[src/rtl/big_data_2d_pkg.sv]
// Shared defaults, scheduler state encoding and width helpers
// for the 2D frame-walk scheduler that feeds the DPI check bridge.
package big_data_2d_pkg;

    localparam int DEF_SIZE_X = 100;
    localparam int DEF_SIZE_Y = 10;
    localparam int DEF_PERIOD = 1000;
    localparam int DEF_REPEAT = 100000;

    typedef enum logic [1:0] {
        S_IDLE,
        S_WAIT,
        S_STREAM,
        S_DONE
    } sched_state_e;

    function automatic int clog2_min1(input int v);
        return (v > 1) ? $clog2(v) : 1;
    endfunction

    function automatic int x_w(input int sx);
        return clog2_min1(sx);
    endfunction

    function automatic int y_w(input int sy);
        return clog2_min1(sy);
    endfunction

    function automatic int f_w(input int sx, input int sy);
        return clog2_min1(sx * sy);
    endfunction

endpackage

[src/rtl/big_data_period_timer.sv]
// Period counter: counts 0..PERIOD-1 while enabled, ticks on the last count.
// Ports: clk, rst_n, i_en (count), i_clr (to 0), o_tick (combinational).
module big_data_period_timer
    import big_data_2d_pkg::*;
#(
    parameter int PERIOD = DEF_PERIOD
) (
    input  logic clk,
    input  logic rst_n,
    input  logic i_en,
    input  logic i_clr,
    output logic o_tick
);

    localparam int C_W = clog2_min1(PERIOD);
    localparam logic [C_W-1:0] C_LAST = C_W'(PERIOD - 1);

    logic [C_W-1:0] r_cnt;

    assign o_tick = i_en && (r_cnt == C_LAST);

    always_ff @(posedge clk or negedge rst_n) begin
        if (!rst_n) begin
            r_cnt <= '0;
        end else if (i_clr) begin
            r_cnt <= '0;
        end else if (i_en) begin
            r_cnt <= o_tick ? '0 : r_cnt + 1'b1;
        end
    end

endmodule

[src/rtl/big_data_2d_sched.sv]
// Periodic raster walker over a SIZE_X x SIZE_Y buffer, issuing (x, y, flat)
// addresses over valid/ready, counting frames until REPEAT, then DONE.
// Ports: clk, rst_n, start, abort, addr_valid/ready, addr_x/y/flat,
// frame_start, frame_done, frames_done, busy, done,
// overrun_cnt (only with BIG_DATA_SCHED_OVERRUN_CNT_EN defined).
module big_data_2d_sched
    import big_data_2d_pkg::*;
#(
    parameter int SIZE_X = DEF_SIZE_X,
    parameter int SIZE_Y = DEF_SIZE_Y,
    parameter int PERIOD = DEF_PERIOD,
    parameter int REPEAT = DEF_REPEAT,
    localparam int X_W = x_w(SIZE_X),
    localparam int Y_W = y_w(SIZE_Y),
    localparam int F_W = f_w(SIZE_X, SIZE_Y)
) (
    input  logic           clk,
    input  logic           rst_n,
    input  logic           start,
    input  logic           abort,
    output logic           addr_valid,
    input  logic           addr_ready,
    output logic [X_W-1:0] addr_x,
    output logic [Y_W-1:0] addr_y,
    output logic [F_W-1:0] addr_flat,
    output logic           frame_start,
    output logic           frame_done,
    output logic [31:0]    frames_done,
    output logic           busy,
    output logic           done
`ifdef BIG_DATA_SCHED_OVERRUN_CNT_EN
    ,
    output logic [15:0]    overrun_cnt
`endif
);

    localparam logic [X_W-1:0] X_LAST = X_W'(SIZE_X - 1);
    localparam logic [Y_W-1:0] Y_LAST = Y_W'(SIZE_Y - 1);

    sched_state_e   r_state;
    logic [X_W-1:0] r_x;
    logic [Y_W-1:0] r_y;
    logic [F_W-1:0] r_flat;
    logic           r_valid;
    logic           r_pending;
    logic           r_fstart;
    logic           r_fdone;
    logic [31:0]    r_frames;
    logic           r_busy;
    logic           r_done;

    logic w_tick;
    logic w_en;
    logic w_arm;
    logic w_accept;
    logic w_last;
    logic w_drop;

    assign w_en     = (r_state == S_WAIT) || (r_state == S_STREAM);
    assign w_arm    = start && !abort &&
                      ((r_state == S_IDLE) || (r_state == S_DONE));
    assign w_accept = r_valid && addr_ready;
    assign w_last   = (r_x == X_LAST) && (r_y == Y_LAST);
    // A tick is lost only while a frame is still issuing beats and one
    // frame is already queued.
    assign w_drop   = (r_state == S_STREAM) && r_valid && w_tick && r_pending;

    big_data_period_timer #(
        .PERIOD (PERIOD)
    ) u_timer (
        .clk    (clk),
        .rst_n  (rst_n),
        .i_en   (w_en),
        .i_clr  (w_arm || abort),
        .o_tick (w_tick)
    );

    always_ff @(posedge clk or negedge rst_n) begin
        if (!rst_n) begin
            r_state   <= S_IDLE;
            r_x       <= '0;
            r_y       <= '0;
            r_flat    <= '0;
            r_valid   <= 1'b0;
            r_pending <= 1'b0;
            r_fstart  <= 1'b0;
            r_fdone   <= 1'b0;
            r_frames  <= '0;
            r_busy    <= 1'b0;
            r_done    <= 1'b0;
        end else if (abort) begin
            r_state   <= S_IDLE;
            r_valid   <= 1'b0;
            r_pending <= 1'b0;
            r_fstart  <= 1'b0;
            r_fdone   <= 1'b0;
            r_busy    <= 1'b0;
            r_done    <= 1'b0;
        end else begin
            r_fdone <= 1'b0;
            unique case (r_state)
                S_IDLE, S_DONE: begin
                    if (start) begin
                        r_state   <= S_WAIT;
                        r_frames  <= '0;
                        r_pending <= 1'b0;
                        r_busy    <= 1'b1;
                        r_done    <= 1'b0;
                    end
                end
                S_WAIT: begin
                    if (w_tick) begin
                        r_state  <= S_STREAM;
                        r_x      <= '0;
                        r_y      <= '0;
                        r_flat   <= '0;
                        r_valid  <= 1'b1;
                        r_fstart <= 1'b1;
                    end
                end
                S_STREAM: begin
                    if (r_valid) begin
                        if (w_tick) r_pending <= 1'b1;
                        if (w_accept) begin
                            r_fstart <= 1'b0;
                            if (w_last) begin
                                r_valid  <= 1'b0;
                                r_fdone  <= 1'b1;
                                r_frames <= r_frames + 32'd1;
                            end else if (r_y == Y_LAST) begin
                                r_y    <= '0;
                                r_x    <= r_x + 1'b1;
                                r_flat <= r_flat + 1'b1;
                            end else begin
                                r_y    <= r_y + 1'b1;
                                r_flat <= r_flat + 1'b1;
                            end
                        end
                    end else begin
                        // Post-frame cycle: frame_done is out, decide what next.
                        if (r_frames == 32'(REPEAT)) begin
                            r_state   <= S_DONE;
                            r_pending <= 1'b0;
                            r_busy    <= 1'b0;
                            r_done    <= 1'b1;
                        end else if (r_pending || w_tick) begin
                            r_x       <= '0;
                            r_y       <= '0;
                            r_flat    <= '0;
                            r_valid   <= 1'b1;
                            r_fstart  <= 1'b1;
                            r_pending <= r_pending && w_tick;
                        end else begin
                            r_state <= S_WAIT;
                        end
                    end
                end
                default: r_state <= S_IDLE;
            endcase
        end
    end

`ifdef BIG_DATA_SCHED_OVERRUN_CNT_EN
    logic [15:0] r_ovr;

    always_ff @(posedge clk or negedge rst_n) begin
        if (!rst_n) begin
            r_ovr <= '0;
        end else if (w_arm) begin
            r_ovr <= '0;
        end else if (!abort && w_drop && (r_ovr != 16'hFFFF)) begin
            r_ovr <= r_ovr + 16'd1;
        end
    end

    assign overrun_cnt = r_ovr;
`endif

    assign addr_valid  = r_valid;
    assign addr_x      = r_x;
    assign addr_y      = r_y;
    assign addr_flat   = r_flat;
    assign frame_start = r_fstart;
    assign frame_done  = r_fdone;
    assign frames_done = r_frames;
    assign busy        = r_busy;
    assign done        = r_done;

endmodule
[config.mk]
export PLATFORM = ihp-sg13g2
export DESIGN_NAME = big_data_2d_sched
export DESIGN_NICKNAME = d
export VERILOG_FILES = /design/src/rtl/big_data_2d_pkg.sv /design/src/rtl/big_data_period_timer.sv /design/src/rtl/big_data_2d_sched.sv
export SDC_FILE = /design/constraint.sdc
export NUM_CORES = 1
export LEC_CHECK = 0
export BUFFER_PORTS_ARGS = -buffer_cell sg13g2_buf_2
export CAP_MARGIN = 10
export CORE_ASPECT_RATIO = 0.8
export CORE_MARGIN = 25
export CORE_UTILIZATION = 55
export CTS_CLUSTER_SIZE = 8
export DETAILED_ROUTE_END_ITERATION = 8
export PLACE_DENSITY = 0.78
export SETUP_SLACK_MARGIN = 0.3
export SYNTH_ARGS = -nofsm -noshare
export SYNTH_HDL_FRONTEND = slang
export SYNTH_SLANG_ARGS = --single-unit
export TNS_END_PERCENT = 5
[constraint.sdc]
create_clock -name clk -period 2 [get_ports clk]
set_input_delay 0.4 -clock clk [delete_from_list [all_inputs] [get_ports clk]]
set_output_delay 0.4 -clock clk [all_outputs]
set_load 0.01 [all_outputs]
-- Word-level counts from Yosys, hierarchy flattened
Cells that the tools add are included.
- bits of input ports: 5
- output and inout port bits: 58
- bits in writable memories: 0
- register bits: 71
- logic and storage cells: 143
- memories kept: 0
- bits in read-only memories: 0
- bits in latches: 0
- order comparisons: 0
- multiplexer cells: 72
- bitwise logic cells: 1
- multipliers: 0
- reductions and logical operators: 26
- eq/ne operators: 27
- add/sub/neg operators: 5
- shift operators: 0
- divide/modulo/power cells: 0
- operators with widths (cell ; number):
    $mux W32 ; 4
    $mux W10 ; 9
    $pmux W32 S2 ; 1
    $mux W7 ; 7
    $add A32 B1 Y32 const B ; 1
    $eq A32 B17 Y1 const B ; 1
    $mux W1 ; 29
    $mux W4 ; 7
    $add A10 B1 Y10 const B ; 2
    $pmux W10 S2 ; 1
    $ne A3 B3 Y1 const B ; 6
    $pmux W7 S2 ; 1
    $mux W2 ; 6
    $ne A4 B4 Y1 const B ; 3
    $reduce_and A4 Y1 ; 3
    $eq A10 B10 Y1 const B ; 1
    $pmux W1 S2 ; 5
    $ne A3 B2 Y1 const B ; 3
    $ne A2 B2 Y1 const B ; 4
    $ne A4 B3 Y1 const B ; 2
    $pmux W4 S2 ; 1
    $reduce_and A8 Y1 ; 1
    $add A7 B1 Y7 const B ; 1
    $eq A7 B7 Y1 const B ; 1
    other kinds (19) ; 31

-- Depth between registers and ports, before layout
Gate-level depths: netlist of the first run.
- depth after elaboration: 9
- mapped depth: 12
- gate-level depth less buffers: 7

-- Cells and area by module
From an unflattened synthesis of the first run, not the netlist that was laid out.
- cells, all modules: 477
- area, all modules: 7399.0 um^2
- modules (own cells, without submodules) (module ; sequential area each (um^2) ; area an instance (um^2) ; cells an instance ; instances):
    big_data_2d_sched ; 2988.3 ; 6491.8 ; 427 ; 1
    big_data_period_timer ; 489.9 ; 907.2 ; 50 ; 1

-- Worst setup path before layout of the first run
No wires, ideal clock.
- path type: input to register
- start: in abort
- end: reg r_frames[7] (netlist: frames_done[7])
- data required time: 1.875 ns
- library setup time: 0.125 ns
- slack: 0.508 ns
- stages on the path: 10
- data arrival time: 1.367 ns
- cell sequence: buf_1 > nor2_1 > nand4_1 > buf_4 > inv_8 > o21ai_1 > buf_4 > buf_16 > or3_1 > a21oi_2
- cells in the longest elaborated chain, start to end: 2
- ends and longest elaborated chain (item ; line ; source):
    start, declared ; big_data_2d_sched.sv:20 ; input logic abort,
    $not A1 Y1 (no source line) ; -- ;
    $reduce_and A6 Y1 (no source line) ; -- ;
    end signal, assigned ; big_data_2d_sched.sv:129 ; r_frames <= r_frames + 32'd1;
    end, declared ; big_data_2d_sched.sv:48 ; logic [31:0] r_frames;
Every way passes these cells.
A chain may end at the register's enable or synchronous reset.

-- Worst setup path in the final report of the first run
- start: reg r_y[3] (netlist: addr_y[3])
- end: reg r_frames[30] (netlist: frames_done[30])
- cells in the longest elaborated chain, start to end: 4
- ends and longest elaborated chain (item ; line ; source):
    start, declared ; big_data_2d_sched.sv:42 ; logic [Y_W-1:0] r_y;
    start signal, assigned ; big_data_2d_sched.sv:135 ; r_y <= r_y + 1'b1;
    $eq A4 B4 Y1 ; big_data_2d_sched.sv:63 ; assign w_last = (r_x == X_LAST) && (r_y == Y_LAST);
    $logic_and A1 B1 Y1 ; big_data_2d_sched.sv:63 ;
    $ne A2 B2 Y1 (no source line) ; -- ;
    $reduce_and A6 Y1 (no source line) ; -- ;
Every way passes these cells.

==> flow_summary_export.csv, run 1 <==
group,metric,value,unit
die,core-area,13600,um^2
synth,synth_compound_gate_area_share,14.9,%
clock_network,cts_tree,"done",
synth,synthSimpleGateAreaFrac,28.7,%
die,initial_util,58.0,%
clock_network,cts.htree.levels,4,
placement,place.detailed.instances,584,
critical_path,crit_path_cell_trace,"nor2b_2, and4_2, nand4_1, buf_4, inv_8, buf_1, o21ai_1, or4_1, nand2_1",
clock_network,clk_root_buffer_cell,"sg13g2_buf_4",
synth,synth_nets,524,
die,ioPinCount,63,
routing,antenna_left,0,
synth,netlist.area_leader.share,44.2,%
clock_network,tritoncts_num_sinks,71,
die,fp.dieArea,28800,um^2
clock_network,cts-hold-fix-buffers,0,
global_routing,vias_in_the_first_global_route,3919,
outcome,run_status,"complete, but fails checks",
timing,hold_viol,0,
timing,rsz0062_at_grt,"true",
routing,drt_first_iter_violations,226,
placement,detailed_place_hpwl,12.0,mm
critical_path,worst_path_max_delay_cell,"sg13g2_and4_2",
global_routing,grt_max_degree,17,
critical_path,critical_path.max_fanout,7,
timing,share_of_the_cycle_needed_by_the_critical_path_after_routing,81.8,%
placement,gpl.final_weighted_congestion,0.503,
global_routing,initial_antenna_violation_count,0,
routing,drt_drc_violations_left,0,
global_routing,grt_overflow_total,0,
timing,finalMaxSlewViolations,0,
die,row_count,27,
synth,ys_warn_count,1,
finish,layout.cells.non_filler,622,
timing,max_slew_margin,85.2,%
synth,ys_ff_latch,71,
finish,final_nets,620,
finish,layout-area-overhead-vs-synth,12.0,%
power_and_ir_drop,cellPowerDensity,352,nW/um^2
critical_path,timing.critical_path.required,2.21,ns
critical_path,critical_path_class,"flop to flop",
routing,vias,4025,
global_routing,global_route_wire_length_before_repair,24.6,mm
global_routing,track_usage,7.37,%
power_and_ir_drop,power.ir.vdd_worst,5.32,mV
timing,totalNegativeSetupSlack,0,ns
routing,drt_pre_antenna_iters,5,
timing,max_slew.worst_pin.slew,0.372,ns
power_and_ir_drop,totalPowerFinal,0.00310,W
outcome,violations,"fanout limit",
die,floorplan.tapcells,0,
critical_path,worst_reg2reg_setup_slack,0.36,ns
timing,worst_hold_check_slack,0.230,ns
synth,top_reg_cell_synth,"sg13g2_dfrbpq_1",
timing,worst_clock_skew,0.00893,ns
timing,drv_fanout,1,
timing,fin_crit,1.64,ns
timing,setup_violations,0,
synth,netlist.top_cell.by_area,"sg13g2_dfrbpq_1",
synth,synth_unique_cells,36,
synth,post_synth_instance_area,7870,um^2
clock_network,cts.path.max_buffers,2,
synth,post_synth_mux_area_share,0,%
synth,yosys.area_share.xor_xnor,3.14,%
routing,drt-vias-per-instance,6.47,
job,cap_violations,0,
timing,timing.fmax,0.611,GHz
die,die_w,184,um
critical_path,worst_path_arrival,1.85,ns
placement,dpl_cell_area,8230,um^2
routing,postRouteWirelength,15.7,mm
worst_hold_path,hold_path.class,"input port to flop",
clock_network,worst_setup_hold_path_clk_slew,0.03,ns
finish,design_area,8810,um^2
clock_network,worstSkewPairLatency,0.34,ns
synth,ys_top_cells_by_area,"sg13g2_dfrbpq_1 (44%), sg13g2_o21ai_1 (5.9%), sg13g2_a21oi_1 (4.6%)",
synth,synth_sequential_area_ratio,44.2,%
placement,placement.io_buffers,62,
routing,routed_wire_length_per_instance,25.2,um
synth,synth_comb_area_leader,"simple AND/OR/NAND/NOR gates",
synth,postSynthAreaPerCell,15.2,um^2
power_and_ir_drop,p_leak,346,nW
critical_path,critPathLaunchType,"flop",
clock_network,cts_buffers,17,
critical_path,timing.critical_path.to_type,"flop",
finish,antennaDiodeCount,0,
synth,netlist_instances,519,
finish,post_route_cells_drive_above_1_share,17.4,%
critical_path,worst_path_largest_cell_delay,0.24,ns
die,die_h,157,um
[flip-flops by register name (all words and copies together) (netlist names), 2 cells and up]
name / count
addr_flat: 10
addr_x: 7
addr_y: 4
frames_done: 32
r_state: 2
u_timer.r_cnt: 10
[where the power goes]
group | internal (W) | total, W | switching [W]
Combinational | 0.0000476 | 0.000129 | 0.0000809
Sequential | 0.00194 | 0.00196 | 0.0000227
Clock | 0.000616 | 0.00101 | 0.000392
[placed cells by master (no fill, tap or decap), drive strengths merged, types with 15 or more instances in the layout]
master,synthesis,routed
nor2,44,44
inv,34,43
o21ai,51,51
a21oi,46,46
nor2b,20,20
nand3,24,24
nor4,17,17
dfrbpq,71,71
a22oi,15,15
buf,40,134
nand2,51,51
[area by class of cell]
class,instances,area [um^2]
fill,692,4760
inverter,34,198
timing repair buffer,117,1000
multi-input combinational,374,3690
clock buffer,17,392
sequential,71,3480
clock inverter,9,49.0
[worst max-delay path, delay by kind of cell (launching register included)]
kind	cells	cell delay, ns
simple gates	5	0.81
buf+inv	3	0.32
flops	1	0.22
compound gates	1	0.18
[cells by family after synthesis]
family | after synthesis
compound gates | 119
xor+xnor | 17
buf+inv | 74
flops | 71
simple gates | 238
[final timing paths]
kind / startpoint / depth (start not counted) / to
worst max register to register: addr_y[3] / 9 / frames_done[30]
worst min-delay path: abort / 2 / r_state[1]
worst min register to register: done / 2 / done
worst max-delay path: addr_y[3] / 9 / frames_done[30]
min in group asynchronous: rst_n / 1 / frames_done[28]
max in group asynchronous: rst_n / 3 / frames_done[5]
[per-layer routing]
layer	global-route usage (%)	up-vias	wire (um)	part of all wire [%]
Metal1	-	2072	-	-
Metal2	18.4	1857	8040	51
Metal3	11.9	94	7170	46
Metal4	0	2	438	2.8
Metal5	0	-	5	0.032
[synth_stat cells (all sizes together) (14+ instances only)]
cell type	count
a21oi	46
a22oi	15
buf	40
dfrbpq	71
inv	34
nand2	51
nand3	24
nand4	14
nor2	44
nor2b	20
nor3	14
nor4	17
o21ai	51
[through the flow]
stage          util [%]  setup WS [ns]
5_1_grt            64.9          0.233
3_3_place_gp       60.6          0.306
6_report           64.9          0.363
2_1_floorplan         -          0.508
4_1_cts            64.0          0.316
3_5_place_dp       60.6          0.282
[timing repair]
action,in CTS,in global routing
pin swaps,1,4
hold endpoints to repair,0,0
resized for setup,0,8
setup buffers,1,11
endpoints found under the setup margin,4,43
Note: power is estimated with default switching activity, not from simulation.
==> run 2, diff against run 1 <==
==> constraint.sdc (replaced) <==
create_clock -name clk -period 1.6 [get_ports clk]
set_input_delay 0.32 -clock clk [delete_from_list [all_inputs] [get_ports clk]]
set_output_delay 0.32 -clock clk [all_outputs]
set_load 0.01 [all_outputs]
==> flow_summary_export.csv, run 2 (synthesized netlist as in run 1, its figures left out) <==
group,metric,value,unit
global_routing,grt_max_degree,17,
critical_path,critPathMostFrequentCell,"sg13g2_buf_2",
placement,detailed_place_hpwl,12.3,mm
global_routing,grt_overflow_total,0,
placement,gpl.final_weighted_congestion,0.510,
finish,final_nets,663,
routing,routed_wire_length_per_instance,25.1,um
critical_path,timing.critical_path.required,1.81,ns
timing,drv_fanout,1,
power_and_ir_drop,p_leak,326,nW
clock_network,clk_root_buffer_cell,"sg13g2_buf_4",
clock_network,cts-hold-fix-buffers,0,
timing,rsz0062_at_grt,"true",
finish,antennaDiodeCount,0,
timing,timing.fmax,0.697,GHz
die,floorplan.tapcells,0,
placement,detailedPlace.worstSlack,0.00459,ns
global_routing,initial_antenna_violation_count,0,
worst_hold_path,hold_path.class,"input port to flop",
critical_path,crit_path_cell_trace,"nor2b_2, and4_2, nand4_1, buf_2, inv_8, o21ai_1, buf_2, or3_1, a21oi_2",
die,die_w,184,um
die,ioPinCount,63,
global_routing,global_route_wire_length_before_repair,26.0,mm
routing,vias,4231,
power_and_ir_drop,cellPowerDensity,420,nW/um^2
global_routing,vias_in_the_first_global_route,4056,
critical_path,worst_path_largest_cell_delay,0.20,ns
finish,mostFrequentLayoutCell,"sg13g2_buf_1",
routing,drt_drc_violations_left,0,
timing,max_slew.worst_pin.slew,0.326,ns
routing,postRouteWirelength,16.7,mm
timing,hold_viol,0,
outcome,violations,"fanout limit",
routing,antenna_left,0,
die,die_h,157,um
finish,post_route_cells_drive_above_1_share,22.0,%
clock_network,cts.path.max_buffers,2,
timing,fin_crit,1.44,ns
finish,largest_register_ffs,32,
placement,placement.io_buffers,62,
critical_path,critPathLaunchType,"flop",
critical_path,timing.critical_path.to_type,"flop",
timing,max_slew_margin,87.0,%
routing,drt_pre_antenna_iters,5,
routing,drt-vias-per-instance,6.36,
clock_network,cts_buffers,17,
clock_network,worstSkewPairLatency,0.33,ns
die,row_count,27,
outcome,run_status,"complete, but fails checks",
timing,totalNegativeSetupSlack,0,ns
timing,worst_clock_skew,0.00503,ns
critical_path,critical_path_class,"flop to flop",
clock_network,cts.htree.levels,4,
critical_path,worst_path_arrival,1.64,ns
critical_path,critical_path.max_fanout,7,
job,cap_violations,0,
routing,drt_first_iter_violations,322,
timing,worst_slack,0.164,ns
global_routing,track_usage,7.72,%
finish,mostFrequentLayoutCells,"sg13g2_buf_1 (77), sg13g2_buf_2 (75), sg13g2_dfrbpq_1 (54), sg13g2_o21ai_1 (51), sg13g2_nand2_1 (48)",
clock_network,worst_setup_hold_path_clk_slew,0.03,ns
die,core-area,13600,um^2
clock_network,tritoncts_num_sinks,71,
clock_network,cts_tree,"done",
timing,share_of_the_cycle_needed_by_the_critical_path_after_routing,89.7,%
die,fp.dieArea,28800,um^2
timing,finalMaxSlewViolations,0,
finish,layout-area-overhead-vs-synth,18.0,%
power_and_ir_drop,power.ir.vdd_worst,6.93,mV
die,initial_util,58.0,%
timing,setup_violations,0,
critical_path,worst_path_max_delay_cell,"sg13g2_and4_2",
-- run 2: power by group --
part / switching [W] / internal (W)
logic: 0.000107 / 0.0000645
clock network: 0.000502 / 0.000770
registers: 0.0000292 / 0.00243
total: 0.000638 / 0.00326
-- run 2: area by class of cell --
type                            instances  area, um^2
Multi-Input combinational cell        374        3750
Fill cell                             651        4290
Inverter                               34         198
Timing Repair Buffer                  160        1380
Sequential cell                        71        3510
Clock inverter                          9        49.0
Clock buffer                           17         392
-- run 2: what timing repair did --
action,4_1_cts,5_1_grt
pin swaps,16,16
endpoints found under the setup margin,59,64
setup buffers,27,13
gates resized for setup,27,16
-- run 2: critical path, delay by kind of cell (launching register included) --
family	cells	cell delay (ns)
AO/OA/AOI/OAI	2	0.19
AND/OR/NAND/NOR	4	0.62
flip-flops	1	0.18
buffers and inverters	3	0.33
-- run 2: through the flow --
step                      cells  hold WS (ns)  area, um^2  total power, W  utilization [%]
after floorplan             519         0.287        7870         0.00255                -
after global placement      599         0.287        8370         0.00264             61.7
after detailed placement    599         0.286        8370         0.00264             61.7
after CTS                   652         0.154        9120         0.00391             67.2
after global routing        665         0.149        9280         0.00402             68.4
final                       665         0.178        9280         0.00390             68.4
-- run 2: worst paths after layout --
kind | startpoint | to | slack (ns) | cells after the start
worst max register to register | addr_y[0] | frames_done[6] | 0.16 | 9
worst min-delay path | abort | addr_valid | 0.18 | 2
max in group asynchronous | rst_n | frame_start | 0.94 | 3
worst min register to register | done | done | 0.29 | 2
min in group asynchronous | rst_n | frames_done[29] | 0.24 | 1
worst max-delay path | addr_y[0] | frames_done[6] | 0.16 | 9
-- run 2: layer usage --
metal | vias up | GRT usage, % | part of all wire, % | wire (um)
Metal1 | 2153 | - | - | -
Metal2 | 1929 | 19.9 | 53 | 8770
Metal3 | 149 | 11.9 | 44 | 7300
Metal4 | 0 | 0 | 3.7 | 613
Metal5 | - | 0 | 0 | 0
==> run 3, diff against run 2 <==
--- a/config.mk
+++ b/config.mk
@@ -7,7 +7,7 @@
 export LEC_CHECK = 0
 export BUFFER_PORTS_ARGS = -buffer_cell sg13g2_buf_2
 export CAP_MARGIN = 10
-export CORE_ASPECT_RATIO = 0.8
+export CORE_ASPECT_RATIO = 1.25
 export CORE_MARGIN = 25
 export CORE_UTILIZATION = 55
 export CTS_CLUSTER_SIZE = 8
==> flow_summary_export.csv, run 3 (synthesized netlist as in run 1, its figures left out) <==
group,metric,value,unit
outcome,run_status,"complete, but fails checks",
timing,rsz0062_at_grt,"true",
timing,drv_fanout,1,
clock_network,clk_root_buffer_cell,"sg13g2_buf_4",
outcome,violations,"fanout limit",
die,floorplan.tapcells,0,
timing,worst_slack,0.212,ns
finish,antennaDiodeCount,0,
global_routing,gr_metal4_demand_resource,0.236,%
critical_path,critical_path.max_fanout,8,
clock_network,cts-hold-fix-buffers,0,
clock_network,cts.htree.levels,4,
timing,worst_clock_skew,0.00630,ns
timing,timing.fmax,0.720,GHz
critical_path,critPathLaunchType,"flop",
routing,drt_first_iter_violations,303,
global_routing,global_route.usage.metal3,10.5,%
routing,drt-vias-per-instance,6.36,
global_routing,grt_max_degree,17,
critical_path,worst_path_arrival,1.59,ns
clock_network,tritoncts_num_sinks,71,
timing,max_slew.worst_pin.slew,0.333,ns
routing,drt_pre_antenna_iters,4,
global_routing,vias_in_the_first_global_route,3962,
timing,setup_violations,0,
placement,detailed_place_hpwl,12.4,mm
finish,largest_register_ffs,32,
clock_network,worstSkewPairLatency,0.33,ns
global_routing,grt_overflow_total,0,
global_routing,global_route_wire_length_before_repair,26.1,mm
power_and_ir_drop,totalPowerFinal,0.00389,W
timing,max_slew_margin,86.7,%
job,cap_violations,0,
global_routing,gr-usage-metal2,22.2,%
timing,fin_crit,1.39,ns
finish,mostFrequentLayoutCells,"sg13g2_buf_2 (85), sg13g2_buf_1 (78), sg13g2_dfrbpq_1 (53), sg13g2_o21ai_1 (51), sg13g2_nand2_1 (49)",
global_routing,initial_antenna_violation_count,0,
timing,worst_hold_check_slack,0.157,ns
power_and_ir_drop,power.ir.vdd_worst,3.76,mV
critical_path,timing.critical_path.required,1.80,ns
global_routing,track_usage,7.90,%
die,core-area,13600,um^2
critical_path,timing.critical_path.to_type,"flop",
clock_network,worst_setup_hold_path_clk_slew,0.03,ns
placement,detailedPlace.worstSlack,0.0161,ns
placement,gpl.final_weighted_congestion,0.507,
routing,postRouteWirelength,16.9,mm
finish,mostFrequentLayoutCell,"sg13g2_buf_2",
clock_network,cts.path.max_buffers,2,
critical_path,critical_path_class,"flop to flop",
timing,totalNegativeSetupSlack,0,ns
clock_network,cts_tree,"done",
die,initial_util,57.7,%
clock_network,cts_buffers,17,
finish,final_nets,674,
finish,layout-area-overhead-vs-synth,19.3,%
finish,post_route_cells_drive_above_1_share,23.4,%
routing,routed_wire_length_per_instance,24.9,um
timing,hold_viol,0,
timing,finalMaxSlewViolations,0,
die,die_h,184,um
die,row_count,34,
routing,drt_drc_violations_left,0,
global_routing,global_route.peak_usage_layer,"Metal2",
worst_hold_path,hold_path.class,"input port to flop",
power_and_ir_drop,p_leak,325,nW
power_and_ir_drop,cellPowerDensity,415,nW/um^2
die,ioPinCount,63,
routing,vias,4300,
timing,share_of_the_cycle_needed_by_the_critical_path_after_routing,86.7,%
finish,fillerInstances,653,
routing,antenna_left,0,
die,die_w,157,um
die,fp.dieArea,28800,um^2
placement,placement.io_buffers,62,
==> run 3: area by class of cell <==
cell class                      instances  area [um^2]  share of cell area, %
Timing Repair Buffer                  171         1490                   15.9
Clock buffer                           17          392                   4.18
Sequential cell                        71         3510                   37.4
Inverter                               34          198                   2.11
Multi-Input combinational cell        374         3740                   39.9
Clock inverter                          9         49.0                  0.522
==> run 3: report_power, final <==
group / total (W) / internal (W) / switching (W)
Clock: 0.00127 / 0.000770 / 0.000500
Combinational: 0.000170 / 0.0000657 / 0.000105
Sequential: 0.00245 / 0.00243 / 0.0000283
Total: 0.00389 / 0.00326 / 0.000633
==> run 3: stage by stage <==
| stage | cell area [um^2] | util, % | instances |
|---|---|---|---|
| after floorplan | 7870 | - | 519 |
| after global placement | 8360 | 61.3 | 600 |
| final | 9380 | 68.8 | 676 |
| after global routing | 9380 | 68.8 | 676 |
| after CTS | 9070 | 66.5 | 647 |
| after detailed placement | 8360 | 61.3 | 600 |
==> run 3: critical path, stage by stage (launching register included) <==
cell and delay [ns]:
sg13g2_dfrbpq_2 0.21, sg13g2_nor2b_2 0.13, sg13g2_buf_2 0.11, sg13g2_nand4_1 0.17, sg13g2_o21ai_1 0.20, sg13g2_nand2_2 0.10, sg13g2_and2_2 0.15, sg13g2_buf_8 0.11
sg13g2_o21ai_1 0.08
==> run 3: what timing repair did <==
action	CTS	global route
setup buffers	21	29
resized for setup	28	25
setup endpoints to repair	62	66
pin swaps	15	24
==> run 3: path summary, 6_finish.rpt <==
check                           startpoint              end  slack [ns]  depth (start not counted)
max in group asynchronous            rst_n       r_state[1]        0.88                          3
worst min-delay path                 abort       addr_valid        0.16                          2
worst max register to register   addr_y[3]        addr_y[3]        0.21                          8
min in group asynchronous            rst_n  frames_done[27]        0.24                          1
worst max-delay path             addr_y[3]        addr_y[3]        0.21                          8
worst min register to register        done             done        0.29                          2
==> run 3: per-layer routing <==
metal   vias to the layer above  wire [um]
Metal5                        -          0
Metal4                        0        798
Metal3                      168       6590
Metal2                     1962       9460
Metal1                     2170          -
